**src/rtl/uart_rx_core.sv**
```systemverilog
// UART receiver: two-flop input synchronizer, 16x oversampling from a run-time divisor,
// 7/8 data bits with optional odd/even parity, and ready/parity/framing/overrun flags.
module uart_rx_core (
    input  logic        Clk,
    input  logic        sync_rst,
    input  logic        rx,
    input  logic [15:0] baud_div,
    input  logic        eight,
    input  logic        pen,
    input  logic        ohel,
    input  logic        rx_read,
    output logic [7:0]  rx_data,
    output logic        rx_rdy,
    output logic        perr,
    output logic        ferr,
    output logic        ovf
);

    typedef enum logic [2:0] {IDLE, START, DATA, PARITY, STOP} state_t;

    state_t      state_reg, state_next;
    logic        rx_meta_reg, rx_s_reg;
    logic [15:0] div_cnt_reg;
    logic [3:0]  tcnt_reg;
    logic [2:0]  bcnt_reg;
    logic [7:0]  shift_reg;
    logic        par_err_reg;
    logic [7:0]  rx_data_reg;
    logic        rx_rdy_reg, perr_reg, ferr_reg, ovf_reg;

    logic        tick, mid_tick, end_tick, last_bit;
    logic        go_start, sample_bit, sample_par, complete;
    logic [7:0]  data_word;
    logic        par_exp;

    assign tick      = (div_cnt_reg == baud_div);
    assign mid_tick  = tick && (tcnt_reg == 4'd7);
    assign end_tick  = tick && (tcnt_reg == 4'd15);
    assign last_bit  = (bcnt_reg == (eight ? 3'd7 : 3'd6));
    // In 7-bit mode bit 7 of the capture register is never written this frame, so mask it.
    assign data_word = {eight & shift_reg[7], shift_reg[6:0]};
    assign par_exp   = (^data_word) ^ ohel;

    always_ff @(posedge Clk) begin
        if (sync_rst) begin
            rx_meta_reg <= 1'b1;
            rx_s_reg    <= 1'b1;
        end else begin
            rx_meta_reg <= rx;
            rx_s_reg    <= rx_meta_reg;
        end
    end

    always_ff @(posedge Clk) begin
        if (sync_rst)
            state_reg <= IDLE;
        else
            state_reg <= state_next;
    end

    always_comb begin
        state_next = state_reg;
        go_start   = 1'b0;
        sample_bit = 1'b0;
        sample_par = 1'b0;
        complete   = 1'b0;
        case (state_reg)
            IDLE: begin
                if (!rx_s_reg) begin
                    state_next = START;
                    go_start   = 1'b1;
                end
            end
            START: begin
                if (mid_tick)
                    state_next = rx_s_reg ? IDLE : DATA;
            end
            DATA: begin
                if (end_tick) begin
                    sample_bit = 1'b1;
                    if (last_bit)
                        state_next = pen ? PARITY : STOP;
                end
            end
            PARITY: begin
                if (end_tick) begin
                    sample_par = 1'b1;
                    state_next = STOP;
                end
            end
            STOP: begin
                if (end_tick) begin
                    complete   = 1'b1;
                    state_next = IDLE;
                end
            end
            default: state_next = IDLE;
        endcase
    end

    always_ff @(posedge Clk) begin
        if (sync_rst || go_start || tick)
            div_cnt_reg <= 16'd0;
        else
            div_cnt_reg <= div_cnt_reg + 16'd1;
    end

    // tcnt restarts at the start-bit centre so later samples land on bit centres.
    always_ff @(posedge Clk) begin
        if (sync_rst || go_start)
            tcnt_reg <= 4'd0;
        else if (tick) begin
            if (state_reg == START && tcnt_reg == 4'd7)
                tcnt_reg <= 4'd0;
            else
                tcnt_reg <= tcnt_reg + 4'd1;
        end
    end

    always_ff @(posedge Clk) begin
        if (sync_rst || go_start)
            bcnt_reg <= 3'd0;
        else if (sample_bit)
            bcnt_reg <= bcnt_reg + 3'd1;
    end

    for (genvar gi = 0; gi < 8; gi++) begin : g_capture
        always_ff @(posedge Clk) begin
            if (sync_rst || go_start)
                shift_reg[gi] <= 1'b0;
            else if (sample_bit && bcnt_reg == 3'(gi))
                shift_reg[gi] <= rx_s_reg;
        end
    end

    always_ff @(posedge Clk) begin
        if (sync_rst || go_start)
            par_err_reg <= 1'b0;
        else if (sample_par)
            par_err_reg <= (rx_s_reg != par_exp);
    end

    // Completion takes priority over a simultaneous read.
    always_ff @(posedge Clk) begin
        if (sync_rst) begin
            rx_data_reg <= 8'h00;
            rx_rdy_reg  <= 1'b0;
            perr_reg    <= 1'b0;
            ferr_reg    <= 1'b0;
            ovf_reg     <= 1'b0;
        end else if (complete) begin
            rx_data_reg <= data_word;
            rx_rdy_reg  <= 1'b1;
            perr_reg    <= pen & par_err_reg;
            ferr_reg    <= ~rx_s_reg;
            ovf_reg     <= rx_rdy_reg & ~rx_read;
        end else if (rx_read) begin
            rx_rdy_reg  <= 1'b0;
            perr_reg    <= 1'b0;
            ferr_reg    <= 1'b0;
            ovf_reg     <= 1'b0;
        end
    end

    assign rx_data = rx_data_reg;
    assign rx_rdy  = rx_rdy_reg;
    assign perr    = perr_reg;
    assign ferr    = ferr_reg;
    assign ovf     = ovf_reg;

endmodule

```
**config.mk**
```make
export PLATFORM = ihp-sg13g2
export DESIGN_NAME = uart_rx_core
export DESIGN_NICKNAME = d
export VERILOG_FILES = /design/src/rtl/uart_rx_core.sv
export SDC_FILE = /design/constraint.sdc
export NUM_CORES = 1
export LEC_CHECK = 0
export ABC_CLOCK_PERIOD_IN_PS = 2100
export BUFFER_PORTS_ARGS = -buffer_cell sg13g2_buf_2
export CORE_MARGIN = 25
export CORE_UTILIZATION = 45
export DETAILED_ROUTE_END_ITERATION = 12
export GPL_TIMING_DRIVEN = 0
export HOLD_SLACK_MARGIN = 0.02
export PLACE_DENSITY = 0.77
export SYNTH_ARGS = -nofsm -noshare
export SYNTH_HDL_FRONTEND = slang
export SYNTH_SLANG_ARGS = --single-unit
```
**constraint.sdc**
```tcl
create_clock -name Clk -period 2.1 [get_ports Clk]
set_input_delay 0 -clock Clk [delete_from_list [all_inputs] [get_ports Clk]]
set_output_delay 0 -clock Clk [all_outputs]
set_load 0.05 [all_outputs]
```
==> results of run 1 <==
## cell type report
class                   instances  area [um^2]
flip-flops and latches         49         2400
inverters                      13         70.8
fillers                       573         4720
multi-input cells             216         2270
tie cells                      49          356
clock buffers                   9          131
plain buffers                  12          102
clock inverters                 7         38.1
repair buffers                 48          445
## path summary, 6_finish.rpt
kind	depth (start not counted)	end	slack, ns	startpoint
worst max-delay path	11	div_cnt_reg[13]	0.25	div_cnt_reg[0]
worst min-delay path	4	rx_data[7]	0.05	eight
worst max register to register	11	div_cnt_reg[13]	0.25	div_cnt_reg[0]
worst min register to register	1	rx_s_reg	0.29	rx_meta_reg
## power by group through the flow
stage | registers, mW | clock network (mW) | logic, mW
2_1_floorplan | 1.28 | 0 | 0.0424
3_3_place_gp | 1.29 | 0 | 0.0642
3_5_place_dp | 1.29 | 0 | 0.0676
6_report | 1.27 | 0.381 | 0.0752
5_1_grt | 1.27 | 0.435 | 0.0839
4_1_cts | 1.27 | 0.394 | 0.0727
## layer usage
| layer | GRT usage | vias to the layer above |
|---|---|---|
| Metal2 | 0.144 | 895 |
| Metal4 | 0.00269 | 0 |
| Metal3 | 0.0661 | 56 |
| Metal5 | 0 | - |
| Metal1 | - | 1174 |
## cells in the mapped netlist (all sizes together)
library cell  instances
dfrbpq               49
nand4                 6
xnor2                17
nand3b                1
a221oi                1
nor3                 11
a21oi                16
tiehi                 1
xor2                 30
and2                  5
nor4                 10
buf                  12
nand3                13
or3                   1
nand2                19
nor2b                 7
inv                  13
a21o                  6
nor2                 39
nand2b               13
mux2                  6
o21ai                 5
a22oi                 1
and4                  3
or2                   6
## worst register-to-register path, delay by kind of cell (launching register included)
| kind | cells | stage delay (ns) |
|---|---|---|
| AND/OR/NAND/NOR | 4 | 0.53 |
| XOR/XNOR | 1 | 0.13 |
| buffers and inverters | 6 | 0.82 |
| flip-flops | 1 | 0.24 |
## cell families after synthesis
family          after synthesis  share of synthesized area
buf+inv                      25                     0.0356
compound gates               29                     0.0603
xor+xnor                     47                      0.141
simple gates                134                      0.244
mux                           6                     0.0225
other cells                   1                    0.00150
flops                        49                      0.496
## per-stage QoR
stage | instance area, um^2 | utilization | power (mW) | hold slack, ns
2_1_floorplan | 5190 | - | 1.33 | 0.105
3_3_place_gp | 5490 | 0.521 | 1.35 | 0.165
3_5_place_dp | 5570 | 0.529 | 1.35 | 0.159
4_1_cts | 5810 | 0.551 | 1.73 | 0.0338
5_1_grt | 5810 | 0.552 | 1.79 | 0.0534
6_report | 5810 | 0.552 | 1.72 | 0.0471
## repair_timing
item	4_1_cts	5_1_grt
hold endpoints to repair	6	0
setup buffers	0	0
hold buffers	4	0
resized for setup	0	1
setup endpoints to repair	0	8
==> results.md, run 1 <==
* Metal2 wire length at 4990 um
* N_taps at 0
* Routability cong. at 0.485
* Mapped Cells at 291
* Combinational Power Share at 0.044
* First-pass DRT Iterations at 4
* Final Max Slew Viols at 0
* Critical-path cell list: xor2_1, nor4_1, nand4_1, buf_4, buf_1, buf_2, buf_1, nand2b_2, buf_2, buf_1, nor2_1
* Slowest CP cell: dfrbpq_1
* P&R area growth vs syn at 20.0%
* Max-fanout violation count at 0
* Distinct cells, synth at 29
* Cell seen most often among critical-path stages: buf_1
* Synthesized area at 0.00484 mm^2
* Hpwl dp at 6440 um
* WL per Instance at 20.8 um
* Setup Total Neg Slack at 0 ns
* Layout Nets at 421
* First-pass GRT wire length at 13600 um
* P_leak at 318 nW
* # diodes at 0
* Initial core utilization at 0.460
* Kind of end point of the critical path: flop
* CP arrival at 1.97 ns
* Switching power at 0.260 mW
* Number of nets still failing antenna checks after routing at 0
* Slew HR at 0.883
* Top cell family by delay on the critical path: buffers and inverters
* Time the worst path needs with I/O delays and setup at 1.85 ns
* Remaining global-route overflow at 0
* Share of layout cells above drive strength 1 at 0.124
* Htree depth at 3
* Crit Path Class: reg -> reg
* Sw Ratio at 0.151
* Top-Level Pins at 35
* Die H at 154 um
* Largest net degree at the start of global routing at 9
* Site Rows at 27
* Placed cells at 383
* Clk root buf: buf_4
* Die area at 0.0236 mm^2
* Die X at 154 um
* Synth area leader: dfrbpq_1
* Setup ws final at 0.249 ns
* CP Launch Type: flop
* CP Max Fanout at 8
* Status: completed
* Slowest Stage Delay on Critical Path at 0.24 ns
* Power Internal at 1.46 mW
* Pre-CTS setup slack at 0.151 ns
* Number of flip-flops in the largest register at 16
* Initial antenna violation count at 0
* Worst Max-Slew Pin Slew at 0.294 ns
* DR top layer: Metal4
* VDD IR-drop max at 2040 uV
* Yosys warns at 1
* Worst-Skew Late Latency at 0.24 ns
* TritonCTS buffer count at 9
* Residual DRC count at 0
* Pwr per Cell Area at 297 mW/mm^2
* Total track usage at 0.0507
* CTS tree: built
* Clk slew on worst S/H paths at 0.05 ns
* Crit path buffers/inverters at 6
* Syn Area/Cell at 16.6 um^2
* Final setup viols at 0
* Core Region at 0.0105 mm^2
* Detailed Route Iter0 Violations at 137
* Clock tree buffer depth at 2
* IO buf count at 33
* Vias per cell at 5.27
* Clk_skew at 0.00634 ns
* DR WL Metal4 at 343 um
* HP Class: in -> reg
* Top area cells in the synthesized netlist: dfrbpq_1 50%, xor2_1 9.0%, nor2_1 5.8%
* Final std cells w/o fill at 403
* Sequential Power Share at 0.736
* Maxcap violations at 0
* Most frequent cells in the layout: 49 x dfrbpq_1, 49 x tiehi, 39 x nor2_1
* Via count at 2125
* Fmax at 540 MHz
* Final wirelength at 8380 um
* Data required time at the worst endpoint at 2.22 ns
* Sequential share of the synthesized area at 0.496
* CTS sink cnt at 49
* Clock power frac at 0.221
* Top cell type's share of synthesized area at 0.496
* Hold Vio Cnt, Final at 0
* Period utilization at 0.881
* RSZ-0062 raised after global routing: false
* Yosys reg bits at 49
* Metal3 WL at 3050 um
* Number of global-route vias before repair at 2216
No activity file was read; power rests on OpenSTA's default activity.
==> inputs of run 2 (changes only) <==
--- a/config.mk
+++ b/config.mk
@@ -13,6 +13,7 @@
 export GPL_TIMING_DRIVEN = 0
 export HOLD_SLACK_MARGIN = 0.02
 export PLACE_DENSITY = 0.77
+export RECOVER_POWER = 25
 export SYNTH_ARGS = -nofsm -noshare
 export SYNTH_HDL_FRONTEND = slang
 export SYNTH_SLANG_ARGS = --single-unit
==> run 2 against run 1 <==
Sequential cell count did not move. Combinational power about the same. Die area did not move. Register-to-register slack barely moved. Non-clock buffer count unchanged. Global-route usage unchanged. Clock-buffer cell count unchanged. Fmax is essentially flat. Final cell count stayed put. Worst hold slack got worse by 0.0019 ns. Sequential power hardly changed. Critical path type unchanged. Largest cell class unchanged. Largest power group unchanged.
==> results.md, run 2 (synthesis gave the netlist of run 1 again) <==
* Fillers at 582 (+1.6%)
* Hpwl dp at 6440 um (unchanged)
* Pwr per Cell Area at 298 mW/mm^2 (+0.39%)
* TritonCTS buffer count at 9 (unchanged)
* Die H at 154 um (unchanged)
* Multi-input gate area at 0.00227 mm^2 (unchanged)
* Period utilization at 0.882 (about the same)
* Die X at 154 um (unchanged)
* Top-Level Pins at 35 (unchanged)
* Final setup viols at 0 (unchanged)
* Remaining global-route overflow at 0 (unchanged)
* Initial core utilization at 0.460 (unchanged)
* Via count at 2133 (+0.38%)
* Cell seen most often among critical-path stages: buf_1
* Initial antenna violation count at 0 (unchanged)
* Worst r2r src: div_cnt_reg[0]
* Final wirelength at 8350 um (-0.32%)
* First-pass GRT wire length at 13600 um (unchanged)
* Data required time at the worst endpoint at 2.22 ns (about the same)
* CTS sink cnt at 49 (unchanged)
* Worst hold slack at 0.0452 ns (-0.00189 ns)
* IO buf count at 33 (unchanged)
* Clock tree buffer depth at 2 (unchanged)
* Share of layout cells above drive strength 1 at 0.0943 (-0.0298)
* Clk root buf: buf_4
* Clk slew on worst S/H paths at 0.05 ns (about the same)
* CP arrival at 1.97 ns (about the same)
* Status: completed
* Post CTS Setup Buffer Count at 0 (unchanged)
* Detailed Route Iter0 Violations at 139 (+1.5%)
* Hold path startpoint: eight
* CP Max Fanout at 8 (unchanged)
* Htree depth at 3 (unchanged)
* Largest net degree at the start of global routing at 9 (unchanged)
* Most frequent cells in the layout: 49 x dfrbpq_1, 49 x tiehi, 39 x nor2_1
* Slew HR at 0.883 (about the same)
* CP Launch Type: flop
* Number of flip-flops in the largest register at 16 (unchanged)
* Worst Max-Slew Pin Slew at 0.294 ns (+0.000292 ns)
* Top cell family by delay on the critical path: buffers and inverters
* Core Region at 0.0105 mm^2 (unchanged)
* FF+latch area at 0.00240 mm^2 (unchanged)
* Maxcap violations at 0 (unchanged)
* Crit path from: div_cnt_reg[0]
* Number of global-route vias before repair at 2216 (unchanged)
* First-pass DRT Iterations at 4 (unchanged)
* CTS tree: built
* Clk_skew at 0.00669 ns (+0.000352 ns)
* P&R area growth vs syn at 19.5%
* Hold Vio Cnt, Final at 0 (unchanged)
* N_taps at 0 (unchanged)
* WL per Instance at 20.7 um (-0.32%)
* Die area at 0.0236 mm^2 (unchanged)
* Site Rows at 27 (unchanged)
* VDD IR-drop max at 2120 uV (+3.8%)
* Critical-path cell list: xor2_1, nor4_1, nand4_1, buf_4, buf_1, buf_2, buf_1, nand2b_2, buf_2, buf_1, nor2_1
* Slowest CP cell: dfrbpq_1
* Total power at 1.72 mW (about the same)
* Layout Nets at 421 (unchanged)
* Crit path buffers/inverters at 6 (unchanged)
* Kind of end point of the critical path: flop
* # diodes at 0 (unchanged)
* Vias per cell at 5.29 (+0.38%)
* Final Max Slew Viols at 0 (unchanged)
* Time the worst path needs with I/O delays and setup at 1.85 ns (+0.00141 ns)
* Residual DRC count at 0 (unchanged)
* Max-fanout violation count at 0 (unchanged)
* Slowest Stage Delay on Critical Path at 0.24 ns (about the same)
* Fmax at 540 MHz (about the same)
* Crit Path Class: reg -> reg
* Routability cong. at 0.485 (unchanged)
* Setup Total Neg Slack at 0 ns (unchanged)
* HP Class: in -> reg
* Number of nets still failing antenna checks after routing at 0 (unchanged)
* P_leak at 318 nW (-0.21%)
* Worst-Skew Late Latency at 0.24 ns (about the same)
* RSZ-0062 raised after global routing: false
* Total track usage at 0.0507 (unchanged)
## run 2: cell count changes in the layout (fill, tap and decap cells not counted)
cell / delta
buf_2: -12
buf_1: +12
## run 2: final timing paths
path / end / slack [ns] / cells after the start
max: div_cnt_reg[13] / 0.25 / 11
min: rx_data[7] / 0.05 / 4
max reg2reg: div_cnt_reg[13] / 0.25 / 11
min reg2reg: rx_s_reg / 0.29 / 1
## run 2: where the power goes
part	total [mW]	switching (mW)	internal, mW
logic	0.0751	0.0409	0.0342
clock network	0.381	0.213	0.168
registers	1.27	0.00659	1.26
total	1.72	0.260	1.46
## run 2: tightest hold or removal path, delay by kind of cell
family,cells,cell delay [ns]
AO/OA/AOI/OAI,1,0.05
AND/OR/NAND/NOR,2,0.14
buffers and inverters,1,0.06
## run 2: layer usage
metal | wire, um | GRT usage | up-vias
Metal5 | 0 | 0 | -
Metal4 | 339 | 0.00269 | 0
Metal3 | 3040 | 0.0661 | 55
Metal2 | 4980 | 0.144 | 905
Metal1 | - | - | 1173
## run 2: area by class of cell
type,instances,share of cell area
tie cells,49,0.0614
repair buffers,48,0.0730
plain buffers,12,0.0175
clock buffers,9,0.0226
flip-flops and latches,49,0.415
multi-input cells,216,0.392
inverters,13,0.0122
clock inverters,7,0.00658
## run 2: through the flow
step | area (um^2) | util | std cells | setup WS (ns)
2_1_floorplan | 5190 | - | 339 | 0.773
3_3_place_gp | 5490 | 0.521 | 372 | 0.509
3_5_place_dp | 5570 | 0.529 | 383 | 0.151
4_1_cts | 5810 | 0.551 | 403 | 0.129
5_1_grt | 5790 | 0.550 | 403 | 0.00949
6_report | 5790 | 0.550 | 403 | 0.247
## run 2: repair_timing
item                                    4_1_cts  5_1_grt
resized for setup                             0        1
endpoints found under the hold margin         6        0
endpoints found under the setup margin        0        8
hold buffers                                  4        0
==> inputs of run 3 (changes only) <==
--- a/config.mk
+++ b/config.mk
@@ -5,8 +5,8 @@
 export SDC_FILE = /design/constraint.sdc
 export NUM_CORES = 1
 export LEC_CHECK = 0
-export ABC_CLOCK_PERIOD_IN_PS = 2100
-export BUFFER_PORTS_ARGS = -buffer_cell sg13g2_buf_2
+export ABC_CLOCK_PERIOD_IN_PS = 1800
+export BUFFER_PORTS_ARGS = -buffer_cell sg13g2_buf_4
 export CORE_MARGIN = 25
 export CORE_UTILIZATION = 45
 export DETAILED_ROUTE_END_ITERATION = 12
==> constraint.sdc (replaced) <==
create_clock -name Clk -period 1.8 [get_ports Clk]
set_input_delay 0 -clock Clk [delete_from_list [all_inputs] [get_ports Clk]]
set_output_delay 0 -clock Clk [all_outputs]
set_load 0.05 [all_outputs]
==> run 3 against run 2 <==
Wire length decreased by 1.9%. Highest routed layer unchanged. Die area unchanged. Setup slack got worse by 0.078 ns.
==> results.md, run 3 (synthesis gave the netlist of run 1 again) <==
* CTS tree: built
* Site Rows at 27 (unchanged)
* # diodes at 0 (unchanged)
* Hpwl dp at 6410 um (-0.52%)
* CP arrival at 1.73 ns (-0.24 ns)
* Time the worst path needs with I/O delays and setup at 1.63 ns (-0.222 ns)
* Power Internal at 1.72 mW (+17%)
* Final wirelength at 8200 um (-1.9%)
* P&R area growth vs syn at 22.8%
* Slew HR at 0.886 (+0.00311)
* Crit Path Class: reg -> reg
* Worst hold slack at 0.0468 ns (+0.00156 ns)
* Worst-Skew Late Latency at 0.24 ns (about the same)
* Hold Vio Cnt, Final at 0 (unchanged)
* Number of nets still failing antenna checks after routing at 0 (unchanged)
* CTS sink cnt at 49 (unchanged)
* Period utilization at 0.906 (+0.0236)
* Remaining global-route overflow at 0 (unchanged)
* Sequential Power Share at 0.729 (-0.006)
* Pwr per Cell Area at 341 mW/mm^2 (+15%)
* Via count at 2134 (+0.047%)
* Commonest non-fill, non-tap cell in the layout: tiehi
* Combinational Power Share at 0.049 (+0.005)
* Share of layout cells above drive strength 1 at 0.114 (+0.0193)
* Switching power at 0.310 mW (+19%)
* Dpl cell area at 0.00575 mm^2 (+3.2%)
* Setup Total Neg Slack at 0 ns (unchanged)
* Fmax at 613 MHz (+14%)
* CP Max Fanout at 8 (unchanged)
* Clk_skew at 0.00642 ns (-0.000270 ns)
* Placed cells at 383 (unchanged)
* IO buf count at 33 (unchanged)
* TritonCTS buffer count at 9 (unchanged)
* Vias per cell at 5.27 (-0.45%)
* Total track usage at 0.0491 (-0.00155)
* Data required time at the worst endpoint at 1.90 ns (-0.32 ns)
* First-pass GRT wire length at 13400 um (-1.3%)
* Residual DRC count at 0 (unchanged)
* CP Launch Type: flop
* Final Max Slew Viols at 0 (unchanged)
* Die H at 154 um (unchanged)
* Initial core utilization at 0.460 (unchanged)
* Initial antenna violation count at 0 (unchanged)
* WL per Instance at 20.2 um (-2.4%)
* VDD IR-drop max at 8260 uV (+290%)
* Die area at 0.0236 mm^2 (unchanged)
* HP Class: in -> reg
* Largest net degree at the start of global routing at 9 (unchanged)
* Detailed Route Iter0 Violations at 136 (-2.2%)
* Finished layout cell area at 0.00595 mm^2 (+2.7%)
* Die X at 154 um (unchanged)
* Max-fanout violation count at 0 (unchanged)
* Maxcap violations at 0 (unchanged)
* Number of global-route vias before repair at 2225 (+0.41%)
* Final setup viols at 0 (unchanged)
* Clock power frac at 0.222 (about the same)
* First-pass DRT Iterations at 4 (unchanged)
* N_taps at 0 (unchanged)
* Layout Nets at 423 (+0.48%)
* Routability cong. at 0.484 (-0.25%)
* Status: completed
* Htree depth at 3 (unchanged)
* Sw Ratio at 0.153 (+0.00179)
* Most frequent cells in the layout: 49 x tiehi, 47 x dfrbpq_1, 39 x nor2_1
* Clk slew on worst S/H paths at 0.05 ns (about the same)
* Clock tree buffer depth at 2 (unchanged)
* Kind of end point of the critical path: flop
* P_leak at 304 nW (-4.4%)
* Number of flip-flops in the largest register at 16 (unchanged)
* Final std cells w/o fill at 405 (+0.50%)
* Worst Max-Slew Pin Slew at 0.287 ns (-0.00780 ns)
* Clk root buf: buf_4
* Top-Level Pins at 35 (unchanged)
* Core Region at 0.0105 mm^2 (unchanged)
-- run 3: cell count changes in the layout (fill, tap and decap cells not counted), sizes merged --
cell | previous run | this run
buf | 65 | 67
-- run 3: metrics by stage --
step                power (mW)   util  setup slack [ns]
floorplan                 1.55      -             0.473
global placement          1.59  0.539             0.239
detailed placement        1.59  0.546            -0.147
CTS                       2.04  0.569            0.0115
global route              2.10  0.565        -0.0000615
finish                    2.03  0.565             0.170
-- run 3: critical path, stage by stage, from the launching register on --
cell and delay [ns]:
dfrbpq_1 0.23, xor2_1 0.13, nor4_1 0.15, nand4_1 0.17, buf_4 0.12, buf_2 0.12, buf_2 0.11, buf_2 0.12
nor2_1 0.11, o21ai_1 0.08, a221oi_1 0.15
-- run 3: layout make-up --
class	count	area, um^2
flip-flops and latches	49	2400
repair buffers	50	561
tie cells	49	356
clock buffers	9	131
multi-input cells	216	2290
fillers	613	4580
plain buffers	12	102
inverters	13	70.8
clock inverters	7	38.1
-- run 3: final timing paths --
check                 start           end  slack, ns  cells after the start
max reg2reg  div_cnt_reg[0]  state_reg[0]       0.17                     10
min                   eight    rx_data[7]       0.05                      4
min reg2reg     rx_meta_reg      rx_s_reg       0.29                      1
max          div_cnt_reg[0]  state_reg[0]       0.17                     10
-- run 3: what timing repair did --
action,in CTS,in global routing
hold buffers,4,0
pin swaps,0,2
endpoints found under the hold margin,6,0
setup buffers,1,1
setup endpoints to repair,9,36
resized for setup,2,7
-- run 3: routing by layer --
metal	wire length (um)	global-route usage
Metal5	0	0
Metal4	227	0
Metal3	3280	0.0710
Metal2	4690	0.133
-- run 3: power by group through the flow --
| stage | Clock, mW | Combinational (mW) | Sequential (mW) |
|---|---|---|---|
| 4_1_cts | 0.465 | 0.0965 | 1.48 |
| 3_3_place_gp | 0 | 0.0851 | 1.50 |
| 2_1_floorplan | 0 | 0.0494 | 1.50 |
| 3_5_place_dp | 0 | 0.0894 | 1.50 |
| 5_1_grt | 0.511 | 0.110 | 1.48 |
| 6_report | 0.450 | 0.0992 | 1.48 |
